--- config.mk ---
export PLATFORM = asap7
export DESIGN_NAME = keep_one_in_n_unzip
export DESIGN_NICKNAME = d
export VERILOG_FILES = /design/src/rtl/keep_one_in_n_pkg.sv /design/src/rtl/unzip_lane_expand.sv /design/src/rtl/keep_one_in_n_unzip.sv
export SDC_FILE = /design/constraint.sdc
export NUM_CORES = 1
export LEC_CHECK = 0
export BUFFER_PORTS_ARGS = -buffer_cell BUFx2_ASAP7_75t_R
export CAP_MARGIN = 20
export CORE_ASPECT_RATIO = 0.7
export CORE_MARGIN = 2
export CORE_UTILIZATION = 35
export CORNER = BC
export DETAILED_ROUTE_END_ITERATION = 8
export GPL_ROUTABILITY_DRIVEN = 0
export HOLD_SLACK_MARGIN = 8.0
export PLACE_DENSITY = 0.68
export SLEW_MARGIN = 20
export SYNTH_ARGS = -nofsm -noshare
export SYNTH_HDL_FRONTEND = slang
export SYNTH_HIERARCHICAL = 1
export SYNTH_MINIMUM_KEEP_SIZE = 0
export SYNTH_SLANG_ARGS = --single-unit
export TNS_END_PERCENT = 10
--- constraint.sdc ---
# times in ps, capacitances in fF
create_clock -name clk -period 160 [get_ports clk]
set_input_delay 0 -clock clk [delete_from_list [all_inputs] [get_ports clk]]
set_output_delay 0 -clock clk [all_outputs]
set_load 5 [all_outputs]
--- src/rtl/keep_one_in_n_pkg.sv ---
// Shared constants for the QPSK 4:1 packer/unpacker pair: lane order and expand modes.
package keep_one_in_n_pkg;
    localparam int LANES = 4;
    // Byte position of each lane inside the packed word, in emit order.
    localparam int LANE_LSB [0:LANES-1] = '{16, 24, 0, 8};

    localparam logic EXPAND_BYTE   = 1'b0;
    localparam logic EXPAND_NIBBLE = 1'b1;

    typedef enum logic {EMPTY = 1'b0, DRAIN = 1'b1} unzip_state_t;
endpackage

--- src/rtl/unzip_lane_expand.sv ---
// Expands one packed symbol byte into a 32-bit IQ sample (I [31:16], Q [15:0]).
module unzip_lane_expand
    import keep_one_in_n_pkg::*;
(
    input  logic [7:0]  sym,
    input  logic        mode,
    output logic [31:0] sample
);
    always_comb begin
        sample = '0;
        case (mode)
            EXPAND_BYTE:   sample[31:24] = sym;
            EXPAND_NIBBLE: begin
                sample[31:28] = sym[7:4];
                sample[15:12] = sym[3:0];
            end
        endcase
    end
endmodule

--- src/rtl/keep_one_in_n_unzip.sv ---
// 1:4 unpacker: one packed 32-bit word in, four expanded IQ samples out, AXI-Stream both sides.
module keep_one_in_n_unzip
    import keep_one_in_n_pkg::*;
#(
    parameter int WIDTH       = 32,
    parameter int EXPAND_MODE = 0
) (
    input  logic             clk,
    input  logic             reset,
    input  logic [WIDTH-1:0] i_tdata,
    input  logic             i_tlast,
    input  logic             i_tvalid,
    output logic             i_tready,
    output logic [WIDTH-1:0] o_tdata,
    output logic             o_tlast,
    output logic             o_tvalid,
    input  logic             o_tready
);
    localparam logic MODE = (EXPAND_MODE != 0) ? EXPAND_NIBBLE : EXPAND_BYTE;

    unzip_state_t     state, state_n;
    logic [1:0]       lane, lane_n;
    logic [WIDTH-1:0] hold_data;
    logic             hold_last;
    logic             load;
    logic             full;
    logic             last_lane;

    logic [LANES-1:0][WIDTH-1:0] lane_sample;

    assign full      = (state == DRAIN);
    assign last_lane = (lane == 2'd3);

    for (genvar g = 0; g < LANES; g++) begin : g_lane
        unzip_lane_expand u_expand (
            .sym    (hold_data[LANE_LSB[g] +: 8]),
            .mode   (MODE),
            .sample (lane_sample[g])
        );
    end

    // Outputs depend on registers only; i_tready also looks at o_tready so the
    // next word loads on the same edge the final lane leaves.
    assign o_tvalid = full;
    assign o_tdata  = full ? lane_sample[lane] : '0;
    assign o_tlast  = full & hold_last & last_lane;

    always_comb begin
        state_n  = state;
        lane_n   = lane;
        load     = 1'b0;
        i_tready = ~full | (last_lane & o_tready);
        case (state)
            EMPTY: begin
                if (i_tvalid) begin
                    load    = 1'b1;
                    lane_n  = 2'd0;
                    state_n = DRAIN;
                end
            end
            DRAIN: begin
                if (o_tready) begin
                    if (!last_lane) begin
                        lane_n = lane + 2'd1;
                    end else if (i_tvalid) begin
                        load   = 1'b1;
                        lane_n = 2'd0;
                    end else begin
                        state_n = EMPTY;
                    end
                end
            end
        endcase
    end

    always_ff @(posedge clk) begin
        if (!reset) begin
            state     <= EMPTY;
            lane      <= 2'd0;
            hold_data <= '0;
            hold_last <= 1'b0;
        end else begin
            state <= state_n;
            lane  <= lane_n;
            if (load) begin
                hold_data <= i_tdata;
                hold_last <= i_tlast;
            end
        end
    end
endmodule
==> impl_metrics.env, run 1 <==
export IMPL_cts_sinks=36
export IMPL_ys_warn_count=36
export IMPL_grt_pass1_wl_um=1940
export IMPL_leakage_nw=47.9
export IMPL_end_kind="primary output"
export IMPL_rows=37
export IMPL_grt_overflow_total=0
export IMPL_drc=0
export IMPL_m4RoutedLength_um=94
export IMPL_yosysUniqueCellTypes=22
export IMPL_area_growth_pct=27.0
export IMPL_globalRouteTotalUtil_pct=5.36
export IMPL_clkPwrFrac_pct=20.4
export IMPL_dr_pass1_iters=3
export IMPL_timing_setup_tns_ps=-1196
export IMPL_cts_tree="built"
export IMPL_avgSynthCellArea_um2=0.102
export IMPL_final_cell_mix="BUFx2 (144), TIELOx1 (100), AO21x1 (98)"
export IMPL_ir_worst_vdd_v=0.00529
export IMPL_tightest_slew_ps=86.9
export IMPL_die_w_um=18.7
export IMPL_max_freq_mhz=4990
export IMPL_power_frac_seq_pct=35.1
export IMPL_cts_clk_slew_worst_paths_ps=16
export IMPL_drv_slew=0
export IMPL_m2_length_um=475
export IMPL_swShare_pct=31.2
export IMPL_first_global_vias=4244
export IMPL_syn_inst=520
export IMPL_drt_initial_drc_count=138
export IMPL_clk_latency_ps=41
export IMPL_dp_final_hpwl_um=858
export IMPL_pwr_share_comb_pct=44.5
export IMPL_synth_top_area_cell="DFFHQNx1"
export IMPL_final_hold_violation_count=0
export IMPL_switching_power_uw=336
export IMPL_syn_area_um2=52.9
export IMPL_dieHeight_um=14.3
export IMPL_setup_ws_ps=-40.3
export IMPL_portBuffers=71
export IMPL_yosys_top_cells_area="DFFHQNx1 (20%), BUFx2 (17%), AO21x1 (16%)"
export IMPL_antenna_left=0
export IMPL_layout_cells_most_common="BUFx2"
export IMPL_startpoint_type="flip-flop"
export IMPL_via_per_inst=5.71
export IMPL_pwr_density_cell_nw_per_um2=16000
export IMPL_synth_seq_cells=36
export IMPL_wl_m3_um=594
export IMPL_grt_setup_unrepaired="yes"
export IMPL_worst_ep_required_time_ps=160
export IMPL_crit_fanout=5
export IMPL_wl_per_cell_um=1.56
export IMPL_power_mw=1.08
export IMPL_outcome="finished, violations left"
export IMPL_critPathKind="reg2out"
export IMPL_violations="setup timing"
export IMPL_fin_crit_ps=200
export IMPL_period_share_pct=125
export IMPL_drive_gt1_share_pct=60.3
export IMPL_grt_max_degree=38
export IMPL_slew_headroom_pct=72.8
export IMPL_dp_cells=648
export IMPL_setup_violations=68
export IMPL_maxCapViolCount=0
export IMPL_instances_no_fill=767
export IMPL_vias=4383
export IMPL_min_path_cells=5
export IMPL_hold_ws_ps=10.5
export IMPL_nets=729
export IMPL_skew_ps=1.41
export IMPL_cts_root_buffer="BUFx4"
export IMPL_ios=72
export IMPL_synth_seq_area_share_pct=19.9
export IMPL_dieArea_um2=267
export IMPL_start_util_pct=36.2
export IMPL_h_tree_depth=2
export IMPL_hold_class="in2reg"
export IMPL_r2r_cells=6
export IMPL_p_int_uw=741
export IMPL_clockBufferDepth=2
export IMPL_antenna_cells=0
export IMPL_coreArea_um2=146
export IMPL_cts_made_buffers=5
export IMPL_crit_arrival_ps=200
export IMPL_yosysTopAreaCellShare_pct=19.9
export IMPL_drt_wl_total_um=1200
export IMPL_pre_cts_ws_ps=-0.551
registers in the layout, indices dropped and copies added, names as in the netlist:
| signal | count |
|---|---|
| hold_last | 1 |
| o_tvalid | 1 |
| lane | 2 |
| hold_data | 32 |
synthesized netlist by cell type (all sizes together):
cell type  instances
NAND2              1
OR4                1
DFFHQN            36
BUF              133
AO21              99
TIELO              5
OA21               1
OR2               32
INV               43
AO31               1
AND4               2
XNOR2              1
AOI21              2
OA211             65
AND2              98
power by group through the flow:
| stage | sequential (mW) | clock [mW] | combinational [mW] |
|---|---|---|---|
| CTS | 0.378 | 0.223 | 0.460 |
| finish | 0.378 | 0.220 | 0.479 |
| global placement | 0.389 | 0 | 0.389 |
| global route | 0.379 | 0.232 | 0.500 |
| detailed placement | 0.389 | 0 | 0.391 |
| floorplan | 0.389 | 0 | 0.381 |
path summary, 6_finish.rpt:
check | startpoint | endpoint | slack [ps]
worst max register to register | lane[0]$_SDFFE_PN0P_ | hold_data[15]$_SDFFE_PN0P_ | -11
worst min-delay path | o_tready | lane[1]$_SDFFE_PN0P_ | 11
worst min register to register | hold_data[6]$_SDFFE_PN0P_ | hold_data[6]$_SDFFE_PN0P_ | 61
worst max-delay path | lane[0]$_SDFFE_PN0P_ | o_tdata[26] | -40
metal layers:
layer,GRT usage [%],up-vias,share of wire (%)
M3,11.4,188,50
M4,1.81,43,7.9
M2,11.5,2290,40
M6,0,0,0
M1,-,1862,-
M5,1.09,0,2.6
M7,0,-,0
cells by family (layout without fill, tap and decap cells):
family	Yosys count	after routing	synth area share, %
AO/OA/AOI/OAI	168	168	31.8
XOR/XNOR	1	1	0.303
AND/OR/NAND/NOR	134	134	24.1
buffers and inverters	176	254	23.5
flip-flops	36	36	19.9
other	5	100	0.414
layout make-up:
class | count | area [um^2]
tie cells | 100 | 4.37
clock buffers | 7 | 0.656
multi-input cells | 303 | 29.8
flip-flops and latches | 36 | 10.5
clock inverters | 1 | 0.102
repair buffers | 203 | 17.5
fillers | 738 | 79.0
inverters | 43 | 2.11
well taps | 74 | 2.16
repair_timing:
item,4_1_cts,5_1_grt
hold endpoints to repair,36,0
pin swaps,12,3
hold buffers,104,0
resized for setup,33,47
setup buffers,5,0
endpoints found under the setup margin,34,70
gates cloned,2,0
through the flow:
step                      util, %  cell area [um^2]
final                        46.0              67.2
after global routing         46.0              67.2
after CTS                    45.3              66.2
after detailed placement     38.6              56.4
after global placement       38.6              56.4
after floorplan                 -              57.0
worst max-delay path: stages (launching register included):
cell	delay, ps
DFFHQNx2	51
BUFx3	22
AND2x4	14
AO21x1	15
OR2x2	15
OA211x2	26
BUFx6f	15
(Power assumes the default switching activity.)
==> run 2, diff against run 1 <==
==> constraint.sdc (replaced) <==
# times in ps, capacitances in fF
create_clock -name clk -period 169 [get_ports clk]
set_input_delay 0 -clock clk [delete_from_list [all_inputs] [get_ports clk]]
set_output_delay 0 -clock clk [all_outputs]
set_load 5 [all_outputs]
==> run 2 against run 1 <==
Effect of this change:
- the flow still finishes with violations (setup timing)
- worst setup slack better by 4.1 ps
- clock skew is 0.43 ps higher
- clock-buffer cell count stayed put
==> impl_metrics.env, run 2 (synthesized netlist as in run 1, its figures left out) <==
export IMPL_outcome="finished, violations left"
export IMPL_violations="setup timing"
export IMPL_largest_register_ffs=32
export IMPL_startpoint_type="flip-flop"
export IMPL_critPathKind="reg2out"
export IMPL_power_mw=1.05
export IMPL_grt_setup_unrepaired="yes"
export IMPL_drt_initial_drc_count=107
export IMPL_leakage_nw=45.8
export IMPL_hold_start="i_tdata[25]"
export IMPL_max_freq_mhz=4870
export IMPL_portBuffers=71
export IMPL_cts_sinks=36
export IMPL_ir_worst_vdd_v=0.00437
export IMPL_drive_gt1_share_pct=60.0
export IMPL_min_path_cells=5
export IMPL_clockBufferDepth=2
export IMPL_reg2reg_from="lane[0]$_SDFFE_PN0P_"
export IMPL_dieArea_um2=267
export IMPL_dieHeight_um=14.3
export IMPL_clk_latency_ps=42
export IMPL_cts_tree="built"
export IMPL_antenna_cells=0
export IMPL_coreArea_um2=146
export IMPL_r2r_cells=5
export IMPL_dp_final_hpwl_um=860
export IMPL_slew_headroom_pct=73.0
export IMPL_maxCapViolCount=0
export IMPL_cts_made_buffers=5
export IMPL_grt_pass1_wl_um=1960
export IMPL_first_global_vias=4169
export IMPL_end_kind="primary output"
export IMPL_area_growth_pct=24.1
export IMPL_drv_slew=0
export IMPL_globalRouteTotalUtil_pct=5.47
export IMPL_drt_wl_total_um=1210
export IMPL_cts_root_buffer="BUFx4"
export IMPL_start_util_pct=36.2
export IMPL_timing_setup_tns_ps=-798
export IMPL_antenna_left=0
export IMPL_via_per_inst=5.74
export IMPL_wl_per_cell_um=1.60
export IMPL_fin_crit_ps=205
export IMPL_rr_endpoint="hold_data[12]$_SDFFE_PN0P_"
export IMPL_final_hold_violation_count=0
export IMPL_nets=723
export IMPL_final_cell_mix="BUFx2 (167), TIELOx1 (100), AO21x1 (98)"
export IMPL_grt_max_degree=38
export IMPL_regMostFlops="hold_data"
export IMPL_rows=37
export IMPL_crit_fanout=6
export IMPL_pre_cts_ws_ps=5.38
export IMPL_grt_overflow_total=0
export IMPL_hold_class="in2reg"
export IMPL_h_tree_depth=2
export IMPL_whs_endpoint="hold_data[25]$_SDFFE_PN0P_"
export IMPL_crit_start="lane[0]$_SDFFE_PN0P_"
export IMPL_crit_arrival_ps=205
export IMPL_dr_pass1_iters=3
export IMPL_setup_violations=34
export IMPL_utilization_pct=44.9
export IMPL_setup_ws_ps=-36.3
export IMPL_skew_ps=1.84
export IMPL_die_w_um=18.7
export IMPL_period_share_pct=121
export IMPL_tightest_slew_ps=86.4
export IMPL_vias=4366
export IMPL_pwr_density_cell_nw_per_um2=15900
export IMPL_largestRegisters="hold_data x32, lane x2"
export IMPL_cts_clk_slew_worst_paths_ps=22
export IMPL_drc=0
export IMPL_ios=72
export IMPL_rrSetupSlack_ps=3
export IMPL_worst_ep_required_time_ps=169
export IMPL_layout_cells_most_common="BUFx2"
==> run 2: cell count changes in the layout (fill, tap and decap cells not counted), sizes merged <==
cell / before / now
BUF: 210 / 204
==> run 2: how the worst max path moves through the flow <==
stage,endpoint,slack [ps],cells after the start
after global routing,o_tdata[24],-41,6
final,o_tdata[28],-36,6
after detailed placement,o_tdata[28],5,6
after global placement,o_tdata[28],7,6
after CTS,o_tdata[28],-36,6
after floorplan,hold_data[6]$_SDFFE_PN0P_,11,6
==> run 2: per-layer routing <==
layer  GRT usage (%)  wire [um]
M4              1.85        105
M2              11.9        478
M6                 0          0
M5              1.46         47
M3              11.2        584
M7                 0          0
==> run 2: metrics by stage <==
step	hold WS (ps)	cell area, um^2	cells
final	10.0	65.6	761
after global routing	10.0	65.6	761
after floorplan	11.1	57.0	615
after global placement	22.4	55.6	643
after CTS	9.24	65.5	761
after detailed placement	22.6	55.6	643
==> run 2: critical path, cell delays in order, from the launching register on <==
cell	delay, ps
DFFHQNx2	55
BUFx6f	19
AND2x2	15
AO21x1	15
OR2x2	16
OA211x2	27
BUFx6f	15
==> run 2: where the power goes <==
group | switching, mW | total, mW | internal [mW]
Sequential | 0.00823 | 0.358 | 0.349
Combinational | 0.189 | 0.432 | 0.243
Clock | 0.126 | 0.257 | 0.131
==> run 2: repair_timing <==
item	4_1_cts	5_1_grt
endpoints found under the hold margin	36	0
hold buffers	104	0
resized for setup	36	1
cloned	3	0
pin swaps	0	1
setup buffers	3	0
endpoints found under the setup margin	34	45
==> run 2: cell type report <==
class	count	area (um^2)
clock buffer	7	0.860
clock inverter	1	0.117
fill	793	80.6
inverter	43	2.11
multi-input combinational	303	29.7
sequential	36	10.5
tap	74	2.16
tie	100	4.37
timing repair buffer	197	15.8
==> run 3, diff against run 2 <==
--- a/config.mk
+++ b/config.mk
@@ -5,7 +5,7 @@
 export SDC_FILE = /design/constraint.sdc
 export NUM_CORES = 1
 export LEC_CHECK = 0
-export BUFFER_PORTS_ARGS = -buffer_cell BUFx2_ASAP7_75t_R
+export BUFFER_PORTS_ARGS = -buffer_cell BUFx4_ASAP7_75t_R
 export CAP_MARGIN = 20
 export CORE_ASPECT_RATIO = 0.7
 export CORE_MARGIN = 2
==> run 3 against run 2 <==
Effect of this change:
- the flow still finishes with violations (setup timing)
- clock-buffer cell count unchanged
- critical endpoint unchanged
- largest cell class unchanged
- via count shrank 0.92%
- global-route usage shrank 0.31 points
- worst setup slack better by 2.0 ps
- combinational power increased by 5.1%
- critical path depth is the same
- routed wire length shrank 5.5%
- core utilization up 1.7 points
==> impl_metrics.env, run 3 (synthesized netlist as in run 1, its figures left out) <==
export IMPL_hold_start="i_tdata[6]"
export IMPL_grt_overflow_total=0
export IMPL_dr_pass1_iters=3
export IMPL_grt_pass1_wl_um=1860
export IMPL_clk_latency_ps=42
export IMPL_critPathMaxStageDelay_ps=53
export IMPL_cp_top_family="flip-flops"
export IMPL_largest_register_ffs=32
export IMPL_leakage_nw=48.7
export IMPL_maxCapViolCount=0
export IMPL_drc=0
export IMPL_nets=724
export IMPL_rrSetupSlack_ps=-6
export IMPL_largestRegisters="hold_data x32, lane x2"
export IMPL_crit_top_cell="BUFx6f"
export IMPL_power_mw=1.13
export IMPL_ios=72
export IMPL_crit_arrival_ps=203
export IMPL_max_freq_mhz=4920
export IMPL_rows=37
export IMPL_fin_crit_ps=203
export IMPL_r2r_cells=6
export IMPL_setup_violations=65
export IMPL_seq_area_um2=10.5
export IMPL_dieHeight_um=14.3
export IMPL_layout_cells_most_common="BUFx2"
export IMPL_crit_fanout=7
export IMPL_violations="setup timing"
export IMPL_setup_ws_ps=-34.3
export IMPL_wl_per_cell_um=1.51
export IMPL_pwr_density_cell_nw_per_um2=16500
export IMPL_start_util_pct=36.2
export IMPL_cp_cell_sequence="BUFx6f -> AND2x2 -> AO21x1 -> OR2x2 -> OA211x2 -> BUFx6f"
export IMPL_min_path_cells=5
export IMPL_antenna_left=0
export IMPL_coreArea_um2=146
export IMPL_drt_wl_total_um=1150
export IMPL_cts_sinks=36
export IMPL_die_w_um=18.7
export IMPL_reg2reg_from="lane[0]$_SDFFE_PN0P_"
export IMPL_slew_headroom_pct=79.2
export IMPL_end_kind="primary output"
export IMPL_via_per_inst=5.68
export IMPL_grt_setup_unrepaired="yes"
export IMPL_cts_root_buffer="BUFx4"
export IMPL_vias=4326
export IMPL_clockBufferDepth=2
export IMPL_regMostFlops="hold_data"
export IMPL_cts_tree="built"
export IMPL_drt_initial_drc_count=66
export IMPL_first_global_vias=4029
export IMPL_cts_clk_slew_worst_paths_ps=19
export IMPL_grt_max_degree=37
export IMPL_whs_endpoint="hold_data[6]$_SDFFE_PN0P_"
export IMPL_outcome="finished, violations left"
export IMPL_period_share_pct=120
export IMPL_hold_class="in2reg"
export IMPL_h_tree_depth=2
export IMPL_portBuffers=71
export IMPL_area_growth_pct=28.9
export IMPL_dp_final_hpwl_um=828
export IMPL_startpoint_type="flip-flop"
export IMPL_cts_made_buffers=5
export IMPL_num_fill_cells=723
export IMPL_final_hold_violation_count=0
export IMPL_crit_buf_inv=2
export IMPL_drv_slew=0
export IMPL_antenna_cells=0
export IMPL_fin_area_um2=68.1
export IMPL_dieArea_um2=267
export IMPL_crit_start="lane[0]$_SDFFE_PN0P_"
export IMPL_drive_gt1_share_pct=60.0
export IMPL_rr_endpoint="hold_data[6]$_SDFFE_PN0P_"
export IMPL_ir_worst_vdd_v=0.00549
export IMPL_placed_area_um2=57.9
export IMPL_critPathKind="reg2out"
export IMPL_tightest_slew_ps=66.6
export IMPL_skew_ps=2.61
export IMPL_worst_ep_required_time_ps=169
export IMPL_final_cell_mix="BUFx2 (106), TIELOx1 (100), AO21x1 (98)"
export IMPL_critPathSlowestCell="DFFHQNx2"
export IMPL_multi_input_area_um2=29.8
export IMPL_globalRouteTotalUtil_pct=5.16
run 3: cell types whose count changed in the layout (fill, tap and decap cells not counted), moves of 2 or more:
cell and delta:
BUFx4 +62, BUFx2 -61, BUFx3 -3, BUFx6f +2
run 3: routing by layer:
metal	up-vias	global-route usage [%]	wire (um)
M1	1852	-	-
M2	2224	11.3	452
M3	203	10.2	540
M4	47	2.09	110
M5	0	1.43	43
M6	0	0	0
M7	-	0	0
run 3: where the power goes:
| group | internal [mW] | switching, mW | leakage [nW] | total (mW) |
|---|---|---|---|---|
| Combinational | 0.267 | 0.187 | 41.7 | 0.454 |
| Clock | 0.192 | 0.123 | 1.11 | 0.316 |
| Sequential | 0.350 | 0.00814 | 5.85 | 0.358 |
| Total | 0.809 | 0.319 | 48.7 | 1.13 |
run 3: final cells by class:
class / count / share of cell area (%)
well taps: 74 / 3.17
inverters: 43 / 3.10
tie cells: 100 / 6.42
repair buffers: 198 / 26.3
clock inverters: 1 / 0.107
flip-flops and latches: 36 / 15.4
multi-input cells: 303 / 43.7
clock buffers: 7 / 1.73
run 3: worst max path at each step:
stage / slack [ps] / end / cells after the start
finish: -34 / o_tdata[28] / 6
global route: -39 / o_tdata[29] / 6
CTS: -37 / o_tdata[25] / 6
detailed placement: 7 / o_tdata[28] / 6
global placement: 8 / o_tdata[28] / 6
floorplan: 11 / hold_data[6]$_SDFFE_PN0P_ / 6
run 3: timing repair:
| action | CTS | global route |
|---|---|---|
| pin swaps | 22 | 2 |
| endpoints found under the setup margin | 34 | 67 |
| endpoints found under the hold margin | 36 | 0 |
| setup buffers | 3 | 0 |
| hold buffers | 105 | 0 |
| gates resized for setup | 22 | 10 |
| gates cloned | 2 | 0 |
run 3: worst reg2reg max path, delay by kind of cell, from the launching register on:
| family | cells | stage delay (ps) |
|---|---|---|
| AO/OA/AOI/OAI | 2 | 35 |
| buffers and inverters | 3 | 51 |
| flip-flops | 1 | 53 |
| AND/OR/NAND/NOR | 1 | 29 |
run 3: per-stage QoR:
stage | setup slack [ps] | instances | hold WS, ps | setup TNS (ps) | utilization, %
after global placement | 8.45 | 644 | 27.9 | 0 | 39.6
after CTS | -36.9 | 762 | 8.69 | -906 | 46.3
after detailed placement | 7.44 | 644 | 28.0 | 0 | 39.6
final | -34.3 | 762 | 9.90 | -949 | 46.6
after floorplan | 10.9 | 615 | 11.1 | 0 | -
after global routing | -39.0 | 762 | 8.81 | -1275 | 46.6
